File: src/rtl/lift_req_bank.sv
// Floor-request register bank: one request latch per floor, with position flags, a pending count
// and a registered next-target floor. Optional passenger cancel is enabled by LIFT_REQ_CANCEL_EN.
module lift_req_bank #(
   parameter int FLOORS = 4,
   parameter int FLW    = 2,
   parameter int CW     = 3
) (
   input  logic              clk,
   input  logic              resetb,
   input  logic              slowref,
   input  logic [FLOORS-1:0] pbpulse,
   input  logic              clr,
   input  logic [FLW-1:0]    clr_floor,
   input  logic [FLW-1:0]    cur_floor,
   input  logic              dir_up,
   output logic [FLOORS-1:0] req,
   output logic              req_here,
   output logic              req_above,
   output logic              req_below,
   output logic [CW-1:0]     req_count,
   output logic [FLW-1:0]    target,
   output logic              target_vld
);

   logic [FLOORS-1:0] next_req;
   logic [CW-1:0]     next_count;
   logic [FLW-1:0]    next_target;
   logic              next_vld;
   logic [FLW-1:0]    above_idx;
   logic [FLW-1:0]    below_idx;
   logic              in_range;

   assign in_range = (int'(cur_floor) < FLOORS);

   // A clear on the same floor always beats a press; the count follows the new latch value.
   always_comb begin
      next_req   = req;
      next_count = '0;
      for (int i = 0; i < FLOORS; i++) begin
         if (clr && (clr_floor == FLW'(i))) begin
            next_req[i] = 1'b0;
         end else if (pbpulse[i]) begin
`ifdef LIFT_REQ_CANCEL_EN
            next_req[i] = ~req[i];
`else
            next_req[i] = 1'b1;
`endif
         end
      end
      for (int i = 0; i < FLOORS; i++) begin
         next_count = next_count + CW'(next_req[i]);
      end
   end

   // Downward scan leaves the lowest floor above; upward scan leaves the highest floor below.
   always_comb begin
      req_here  = 1'b0;
      req_above = 1'b0;
      req_below = 1'b0;
      above_idx = '0;
      below_idx = '0;
      for (int j = FLOORS - 1; j >= 0; j--) begin
         if (req[j] && (j > int'(cur_floor))) begin
            req_above = 1'b1;
            above_idx = FLW'(j);
         end
         if (req[j] && (j == int'(cur_floor))) begin
            req_here = 1'b1;
         end
      end
      for (int j = 0; j < FLOORS; j++) begin
         if (req[j] && (j < int'(cur_floor))) begin
            req_below = 1'b1;
            below_idx = FLW'(j);
         end
      end
      if (!in_range) begin
         req_here  = 1'b0;
         req_above = 1'b0;
         req_below = 1'b0;
      end
   end

   always_comb begin
      next_target = target;
      next_vld    = 1'b0;
      if (in_range && (|req)) begin
         next_vld = 1'b1;
         if (req_here) begin
            next_target = cur_floor;
         end else if (dir_up) begin
            next_target = req_above ? above_idx : below_idx;
         end else begin
            next_target = req_below ? below_idx : above_idx;
         end
      end
   end

   always_ff @(posedge clk) begin
      if (resetb) begin
         req        <= '0;
         req_count  <= '0;
         target     <= '0;
         target_vld <= 1'b0;
      end else if (slowref) begin
         req        <= next_req;
         req_count  <= next_count;
         target     <= next_target;
         target_vld <= next_vld;
      end
   end

endmodule

File: config.mk
export PLATFORM = asap7
export DESIGN_NAME = lift_req_bank
export DESIGN_NICKNAME = d
export VERILOG_FILES = /design/src/rtl/lift_req_bank.sv
export SDC_FILE = /design/constraint.sdc
export NUM_CORES = 1
export LEC_CHECK = 0
export CAP_MARGIN = 30
export CORE_MARGIN = 1
export CORE_UTILIZATION = 40
export CORNER = BC
export DETAILED_ROUTE_END_ITERATION = 8
export DONT_BUFFER_PORTS = 1
export GPL_TIMING_DRIVEN = 1
export MAX_ROUTING_LAYER = M5
export SKIP_LAST_GASP = 1
export SLEW_MARGIN = 40
export SYNTH_ARGS = -nofsm -noshare
export SYNTH_HDL_FRONTEND = slang
export SYNTH_SLANG_ARGS = --single-unit
File: constraint.sdc
# times in ps, capacitances in fF
create_clock -name clk -period 390 [get_ports clk]
set_input_delay 0 -clock clk [delete_from_list [all_inputs] [get_ports clk]]
set_output_delay 0 -clock clk [all_outputs]
set_load 5 [all_outputs]
==> results of run 1 <==
-- kinds of logic (layout without fill, tap and decap cells) --
logic type                 count (synthesis)  in the layout  share of synthesized area (%)
adders and majority gates                  1              1                           1.95
AOI/OAI and AO/OA                         28             28                           30.8
xor gates and xnor gates                   1              1                           1.53
DFF                                       10             10                           27.9
and+or+nand+nor                           28             28                           24.4
buffers and inverters                     26             35                           13.5
-- final cells by class --
cell class | count | share of cell area [%]
multi-input combinational | 58 | 50.8
timing repair buffer | 8 | 4.83
tap | 36 | 8.70
sequential | 10 | 24.2
inverter | 23 | 8.70
clock buffer | 4 | 2.78
-- where the power goes --
part | internal, mW | total [mW] | switching, mW | leakage (nW)
clock | 0.0165 | 0.0305 | 0.0141 | 0.217
sequential | 0.0437 | 0.0476 | 0.00394 | 1.61
combinational | 0.0203 | 0.0452 | 0.0248 | 4.74
-- path summary, 6_finish.rpt --
check                                  start           end  slack (ps)  depth (start not counted)
worst min register to register     target[1]     target[1]          47                          2
worst min-delay path            cur_floor[0]     target[0]           2                          4
worst max register to register        req[0]  req_count[2]         156                          6
worst max-delay path                  req[0]  req_count[2]         156                          6
-- flip-flops by register name (all words and copies together), names as in the netlist --
register	flops
target	2
target_vld	1
req_count	3
req	4
-- what timing repair did --
action | in CTS | in global routing
setup endpoints to repair | 0 | 0
endpoints found under the hold margin | 10 | 0
hold buffers | 8 | 0
setup buffers | 0 | 0
-- synth_stat cells --
cell type / number
OAI21x1: 1
AND4x1: 1
BUFx2: 1
NOR2x1: 6
OR2x2: 3
AO21x1: 3
AO221x2: 1
FAx1: 1
XOR2x2: 1
INVx3: 1
NOR3x1: 1
DFFHQNx1: 10
AO22x2: 1
BUFx6f: 2
AO22x1: 1
AND3x1: 1
OR3x1: 4
OA211x2: 9
AOI211x1: 1
NAND2x1: 10
INVx2: 1
AO32x1: 4
AO21x2: 1
INVx1: 21
AND3x2: 1
OA21x2: 6
AND2x2: 1
-- worst reg2reg max path: stages (launching register included) --
cell	delay (ps)
DFFHQNx1	50
INVx1	31
OA21x2	28
FAx1	57
OR3x1	33
NAND2x1	8
OA211x2	20
-- routing by layer --
metal	GRT usage, %	up-vias	part of all wire, %
M7	-	-	0
M5	3.33	0	7.9
M4	3.01	16	12
M2	10.1	399	38
M1	-	330	-
M6	-	0	0
M3	8.93	52	41
-- stage by stage --
| step | cell area (µm²) | setup WS [ps] | cells | total power [mW] | hold slack (ps) |
|---|---|---|---|---|---|
| after floorplan | 10.5 | 163 | 94 | 0.0906 | -3.99 |
| after global placement | 11.2 | 154 | 127 | 0.0907 | -3.59 |
| after detailed placement | 11.2 | 152 | 127 | 0.0908 | -3.23 |
| after CTS | 12.1 | 155 | 139 | 0.124 | 1.43 |
| after global routing | 12.1 | 146 | 139 | 0.127 | 2.36 |
| final | 12.1 | 156 | 139 | 0.123 | 2.13 |
==> results.md, run 1 <==
* Status: complete, no violations
* Most frequent cells in the layout: INVx1, BUFx2, NAND2x1, DFFHQNx1, OA211x2
* Congestion Overflow GR at 0
* Via count at 797
* Synth area leader: DFFHQNx1
* DR WL/cell at 1.46 µm
* Worst-case vdd ir drop at 3.26 mV
* Clock transition at path regs at 16 ps
* Post-layout min period at 234 ps
* Sequential cell area at 2.92 µm²
* Setup violators final at 0
* M2 WL at 77 µm
* Die Width at 7.12 µm
* Crit-path slowest cell: FAx1
* Syn nets at 108
* Fill count at 155
* Routed Antenna Nets at 0
* DR iter-0 viols at 24
* Nets at 118
* Yosys warnings at 1
* Clk Latency, worst-skew pair at 29 ps
* Max Cap Viol at 0
* Vias in the first global route at 792
* Final Max Tran Viols at 0
* Delay-heaviest family, CP: adder cells
* Final core occ at 48.9%
* Pleak at 6.57 nW
* Core area at 24.7 µm²
* Drc violations at 0
* Register area share after synthesis at 27.9%
* Die Height at 7.12 µm
* TritonCTS clock tree: done
* Ant. Diodes at 0
* Synth top area cells: DFFHQNx1, OA211x2, INVx1
* Commonest non-fill, non-tap cell in the layout: INVx1
* Worst Max-Slew Pin Slew at 62.6 ps
* Netlist area before placement at 10.5 µm²
* CP Buf/Inv Count at 1
* Critical path type: flop to flop
* RSZ-0062 raised after global routing: false
* DP HPWL at 159 µm
* Total CTS buffers at 3
* Fin. Hold Viols at 0
* CTS resizes at 0
* PD cells at 10200 nW/µm²
* Gp weighted congestion at 0.563
* Worst EP required at 412 ps
* IO Count at 26
* Initial DRT Pass Iterations at 2
* PortBufs at 0
* Setup_tns at 0 ps
* CP Max Fanout at 6
* Starting Density at 42.4%
* First-pass GRT wire length at 332 µm
* Die ar. at 50.6 µm²
* Share of cells above drive strength 1 at 36.9%
* Mean post-synth cell area at 0.111 µm²
* Cells after Synth at 94
* Worst Skew at 2.15 ps
* Largest net degree at the start of global routing at 15
* Achievable Freq at 4.27 GHz
* Layout overhead on the synthesized area at 15.3%
* Area of the multi-input gates at 6.14 µm²
* Clock Sinks at 10
* CTS Buffer Depth at 2
* HP Class: primary input to flop
* Clock root buffer: BUFx2
* Crit path cell chain: INVx1, OA21x2, FAx1, OR3x1, NAND2x1, OA211x2
* Routed WL at 203 µm
* Rel. slew slack at 80.4%
* Netlist cell types at 27
* Synth Register Bits at 10
* Worst Path Arrival at 256 ps
* H-tree depth at 1
* Final period util at 60.1%
* Routed wl M4 at 25 µm
* M3 wire len at 84 µm
* Row Count at 18
* Critical Path Max Stage Delay at 57 ps
* Synth top area share at 27.9%
* Total track usage at 6.66%
* Via/cell ratio at 5.73
* Critical Path Sink Type: flop
* CP Launch Type: flop
(Power assumes the default switching activity.)
==> run 2: changes to the inputs <==
clock period = 210 ps   (was 390 ps; I/O delays follow)
==> results.md, run 2 (synthesis results as in run 1) <==
* Status: complete, no violations
* Nets at 124 (+5.1%)
* Gp weighted congestion at 0.560 (-0.55%)
* CTS Buffer Depth at 2 (unchanged)
* CTS resizes at 0 (unchanged)
* Worst R2R Setup Slack at 14 ps (-142 ps)
* Drc violations at 0 (unchanged)
* Die ar. at 50.6 µm² (unchanged)
* Worst Max-Slew Pin Slew at 52.3 ps (-10.3 ps)
* RSZ-0062 raised after global routing: false
* M2 WL at 81 µm (+5.2%)
* TritonCTS clock tree: done
* Initial DRT Pass Iterations at 2 (unchanged)
* Final Max Tran Viols at 0 (unchanged)
* Worst Skew at 1.90 ps (-0.249 ps)
* Vias in the first global route at 812 (+2.5%)
* Via count at 847 (+6.3%)
* H-tree depth at 1 (unchanged)
* Critical Path Sink Type: flop
* PD cells at 18800 nW/µm² (+84%)
* Worst EP required at 232 ps (-180 ps)
* Via/cell ratio at 5.84 (+1.9%)
* Max Cap Viol at 0 (unchanged)
* Final period util at 93.3% (+33 points)
* Critical path type: flop to flop
* Clock transition at path regs at 16 ps (about the same)
* DR iter-0 viols at 25 (+4.2%)
* Share of cells above drive strength 1 at 41.3% (+4.4 points)
* Routed WL at 213 µm (+4.9%)
* Total track usage at 6.98% (+0.32 points)
* Largest net degree at the start of global routing at 15 (unchanged)
* IO Count at 26 (unchanged)
* Fill count at 146 (-5.8%)
* Register with the most flip-flops: req
* CP Max Fanout at 3 (-3)
* Congestion Overflow GR at 0 (unchanged)
* Pleak at 7.07 nW (+7.7%)
* Total CTS buffers at 3 (unchanged)
* Worst setup margin at 14.1 ps (-142 ps)
* Dpl ws at 0.876 ps (-151 ps)
* Row Count at 18 (unchanged)
* Routed wl M4 at 25 µm (unchanged)
* First-pass GRT wire length at 351 µm (+5.7%)
* Worst-case vdd ir drop at 6.37 mV (+96%)
* DR WL/cell at 1.47 µm (+0.58%)
* Fin. Hold Viols at 0 (unchanged)
* Routed Antenna Nets at 0 (unchanged)
* Max reg flops at 4 (unchanged)
* Die Height at 7.12 µm (unchanged)
* Top Registers: req x4, req_count x3, target x2
* Most frequent cells in the layout: INVx1, BUFx2, NAND2x1, DFFHQNx1, OA211x2
* Commonest non-fill, non-tap cell in the layout: INVx1
* Worst R2R Path Depth at 7 (+1)
* Inst Count DP at 132 (+3.9%)
* Setup violators final at 0 (unchanged)
* HP Class: primary input to flop
* Layout overhead on the synthesized area at 20.5%
* Final Non-Filler Cells at 145 (+4.3%)
* Achievable Freq at 5.10 GHz (+20%)
* Clock root buffer: BUFx2
* Clock Sinks at 10 (unchanged)
* DP HPWL at 165 µm (+4.0%)
* Starting Density at 42.4% (unchanged)
* Post-layout min period at 196 ps (-38.3 ps)
* Clk Latency, worst-skew pair at 30 ps (about the same)
* Worst Path Arrival at 218 ps (-38 ps)
* Hold Crit Depth at 4 (unchanged)
* PortBufs at 0 (unchanged)
* Rel. slew slack at 83.7% (+3.2 points)
* Die Width at 7.12 µm (unchanged)
* Core area at 24.7 µm² (unchanged)
* CP Launch Type: flop
* Ant. Diodes at 0 (unchanged)
* M3 wire len at 93 µm (+11%)
* Final core occ at 51.1% (+2.2 points)
## run 2: cell count changes in the layout (fill, tap and decap cells not counted)
cell | before | now
BUFx3 | 0 | 6
INVx1 | 21 | 20
INVx2 | 1 | 2
## run 2: per-stage QoR
stage	cell area [µm²]	TNS [ps]	total power, mW	hold WS [ps]
4_1_cts	12.5	0	0.235	0.966
3_3_place_gp	11.6	0	0.172	-3.58
5_1_grt	12.6	0	0.245	1.57
3_5_place_dp	11.6	0	0.173	-3.48
2_1_floorplan	10.5	-15.3	0.169	-3.99
6_report	12.6	0	0.238	1.49
## run 2: layout make-up
type | instances | area (µm²) | share of cell area, %
clock buffer | 4 | 0.335 | 2.66
inverter | 23 | 1.06 | 8.44
multi-input combinational | 58 | 6.14 | 48.7
sequential | 10 | 2.92 | 23.1
tap | 36 | 1.05 | 8.32
timing repair buffer | 14 | 1.11 | 8.79
## run 2: metal layers
| metal | track usage (%) | part of all wire [%] |
|---|---|---|
| M2 | 11.4 | 38 |
| M3 | 9.94 | 44 |
| M4 | 2.67 | 12 |
| M5 | 2.39 | 5.6 |
| M6 | - | 0 |
| M7 | - | 0 |
## run 2: where the power goes
group          internal [mW]  switching (mW)  leakage (nW)
combinational         0.0435          0.0500          5.25
sequential            0.0810         0.00512          1.61
clock                 0.0306          0.0273         0.217
## run 2: timing repair
item,in CTS,in global routing
setup buffers,0,1
hold buffers,8,0
endpoints found under the setup margin,0,3
hold endpoints to repair,10,0
## run 2: path summary, 6_finish.rpt
kind	endpoint	from
setup / recovery	req_count[2]	req[1]
hold / removal	target[0]	cur_floor[0]
setup reg to reg	req_count[2]	req[1]
hold reg to reg	target[1]	target[1]
## run 2: worst max-delay path, cell delays in order (launching register included)
cell	delay, ps
DFFHQNx1	40
AO32x1	25
INVx1	12
FAx1	40
BUFx3	19
OR3x1	24
NAND2x1	8
OA211x2	20
==> run 3: changes to the inputs <==
SETUP_SLACK_MARGIN = 15.0   (was unset)
==> results.md, run 3 (synthesis results as in run 1) <==
* Vias in the first global route at 850 (+4.7%)
* HP Class: primary input to flop
* Final Max Tran Viols at 0 (unchanged)
* Commonest non-fill, non-tap cell in the layout: INVx1
* Pleak at 7.58 nW (+7.2%)
* Routed Antenna Nets at 0 (unchanged)
* Die Height at 7.12 µm (unchanged)
* DP HPWL at 165 µm (unchanged)
* RSZ-0062 raised after global routing: false
* Rel. slew slack at 83.5% (-0.12 points)
* CP Launch Type: flop
* Ant. Diodes at 0 (unchanged)
* DP Area at 11.6 µm² (unchanged)
* Final period util at 90.4% (-2.9 points)
* Final instance area at 13.4 µm² (+6.0%)
* Critical path type: flop to flop
* DR WL/cell at 1.46 µm (-0.30%)
* Routed WL at 227 µm (+6.6%)
* Worst Max-Slew Pin Slew at 52.7 ps (+0.383 ps)
* Core area at 24.7 µm² (unchanged)
* Status: complete, no violations
* PortBufs at 0 (unchanged)
* CTS Buffer Depth at 2 (unchanged)
* Clock Sinks at 10 (unchanged)
* Most frequent cells in the layout: INVx1, BUFx2, NAND2x1, DFFHQNx1, OA211x2
* Worst EP required at 232 ps (about the same)
* Worst-case vdd ir drop at 6.61 mV (+3.7%)
* Post-layout min period at 190 ps (-6.09 ps)
* Die ar. at 50.6 µm² (unchanged)
* Critical Path Sink Type: flop
* Max reg flops at 4 (unchanged)
* IO Count at 26 (unchanged)
* Drc violations at 0 (unchanged)
* Initial DRT Pass Iterations at 2 (unchanged)
* Worst Skew at 2.26 ps (+0.354 ps)
* First-pass GRT wire length at 368 µm (+4.8%)
* Top Registers: req x4, req_count x3, target x2
* Clock root buffer: BUFx2
* Die Width at 7.12 µm (unchanged)
* Starting Density at 42.4% (unchanged)
* Via count at 908 (+7.2%)
* PD cells at 18300 nW/µm² (-2.6%)
* Register with the most flip-flops: req
* Gp weighted congestion at 0.560 (unchanged)
* Largest net degree at the start of global routing at 11 (-4)
* Max Cap Viol at 0 (unchanged)
* Setup violators final at 0 (unchanged)
* CP Max Fanout at 3 (unchanged)
* Share of cells above drive strength 1 at 46.2% (+4.9 points)
* Total CTS buffers at 3 (unchanged)
* Achievable Freq at 5.27 GHz (+3.2%)
* Row Count at 18 (unchanged)
* H-tree depth at 1 (unchanged)
* DR iter-0 viols at 5 (-80%)
* Fin. Hold Viols at 0 (unchanged)
* Pwr Total at 0.245 mW (+3.3%)
* Total track usage at 7.26% (+0.28 points)
* Nets at 134 (+8.1%)
* Worst Path Arrival at 212 ps (-6 ps)
* Via/cell ratio at 5.86 (+0.29%)
* Clk Latency, worst-skew pair at 30 ps (about the same)
* TritonCTS clock tree: done
* Clock transition at path regs at 17 ps (about the same)
* Congestion Overflow GR at 0 (unchanged)
* Layout overhead on the synthesized area at 27.7%
==> run 3: cell count changes in the layout (fill, tap and decap cells not counted) <==
cell,change
BUFx2,+8
BUFx3,+2
==> run 3: metal layers <==
| metal | wire [µm] | track usage, % |
|---|---|---|
| M2 | 81 | 11.6 |
| M6 | 0 | - |
| M3 | 101 | 10.8 |
| M5 | 14 | 2.47 |
| M7 | 0 | - |
| M4 | 30 | 2.42 |
==> run 3: power by group <==
part	switching [mW]	internal [mW]	leakage [nW]
Clock	0.0275	0.0306	0.217
Sequential	0.00513	0.0810	1.61
Combinational	0.0518	0.0491	5.75
Total	0.0845	0.161	7.58
==> run 3: worst paths after layout <==
kind	startpoint	to	slack [ps]	cells after the start
setup / recovery	req[1]	req_count[0]	20	7
hold / removal	slowref	target[1]	1	4
hold reg to reg	target[1]	target[1]	47	2
setup reg to reg	req[1]	req_count[0]	20	7
==> run 3: worst max-delay path, stage by stage (launching register included) <==
cell and delay (ps):
DFFHQNx1 39, AO32x1 28, INVx1 12, FAx1 32
BUFx3 19, XOR2x2 24, AO21x1 13, AND2x2 15
==> run 3: layout make-up <==
class,count,area [µm²]
fill,143,11.3
multi-input combinational,58,6.14
tap,36,1.05
sequential,10,2.92
inverter,23,1.06
clock buffer,4,0.335
timing repair buffer,24,1.87
==> run 3: repair_timing <==
action,CTS,global route
setup endpoints to repair,3,3
resized for setup,0,0
hold endpoints to repair,10,2
pin swaps,1,2
setup buffers,1,2
hold buffers,15,1
==> run 3: per-stage QoR <==
stage / setup slack [ps] / hold slack (ps) / setup TNS [ps] / utilization [%] / instances
floorplan: -7.47 / -3.99 / -15.3 / - / 94
global placement: 1.90 / -3.58 / 0 / 47.0 / 132
detailed placement: 0.876 / -3.48 / 0 / 47.0 / 132
CTS: 15.1 / 0.00601 / 0 / 53.2 / 152
global route: 15.4 / 0.717 / 0 / 54.2 / 155
finish: 20.2 / 1.03 / 0 / 54.2 / 155
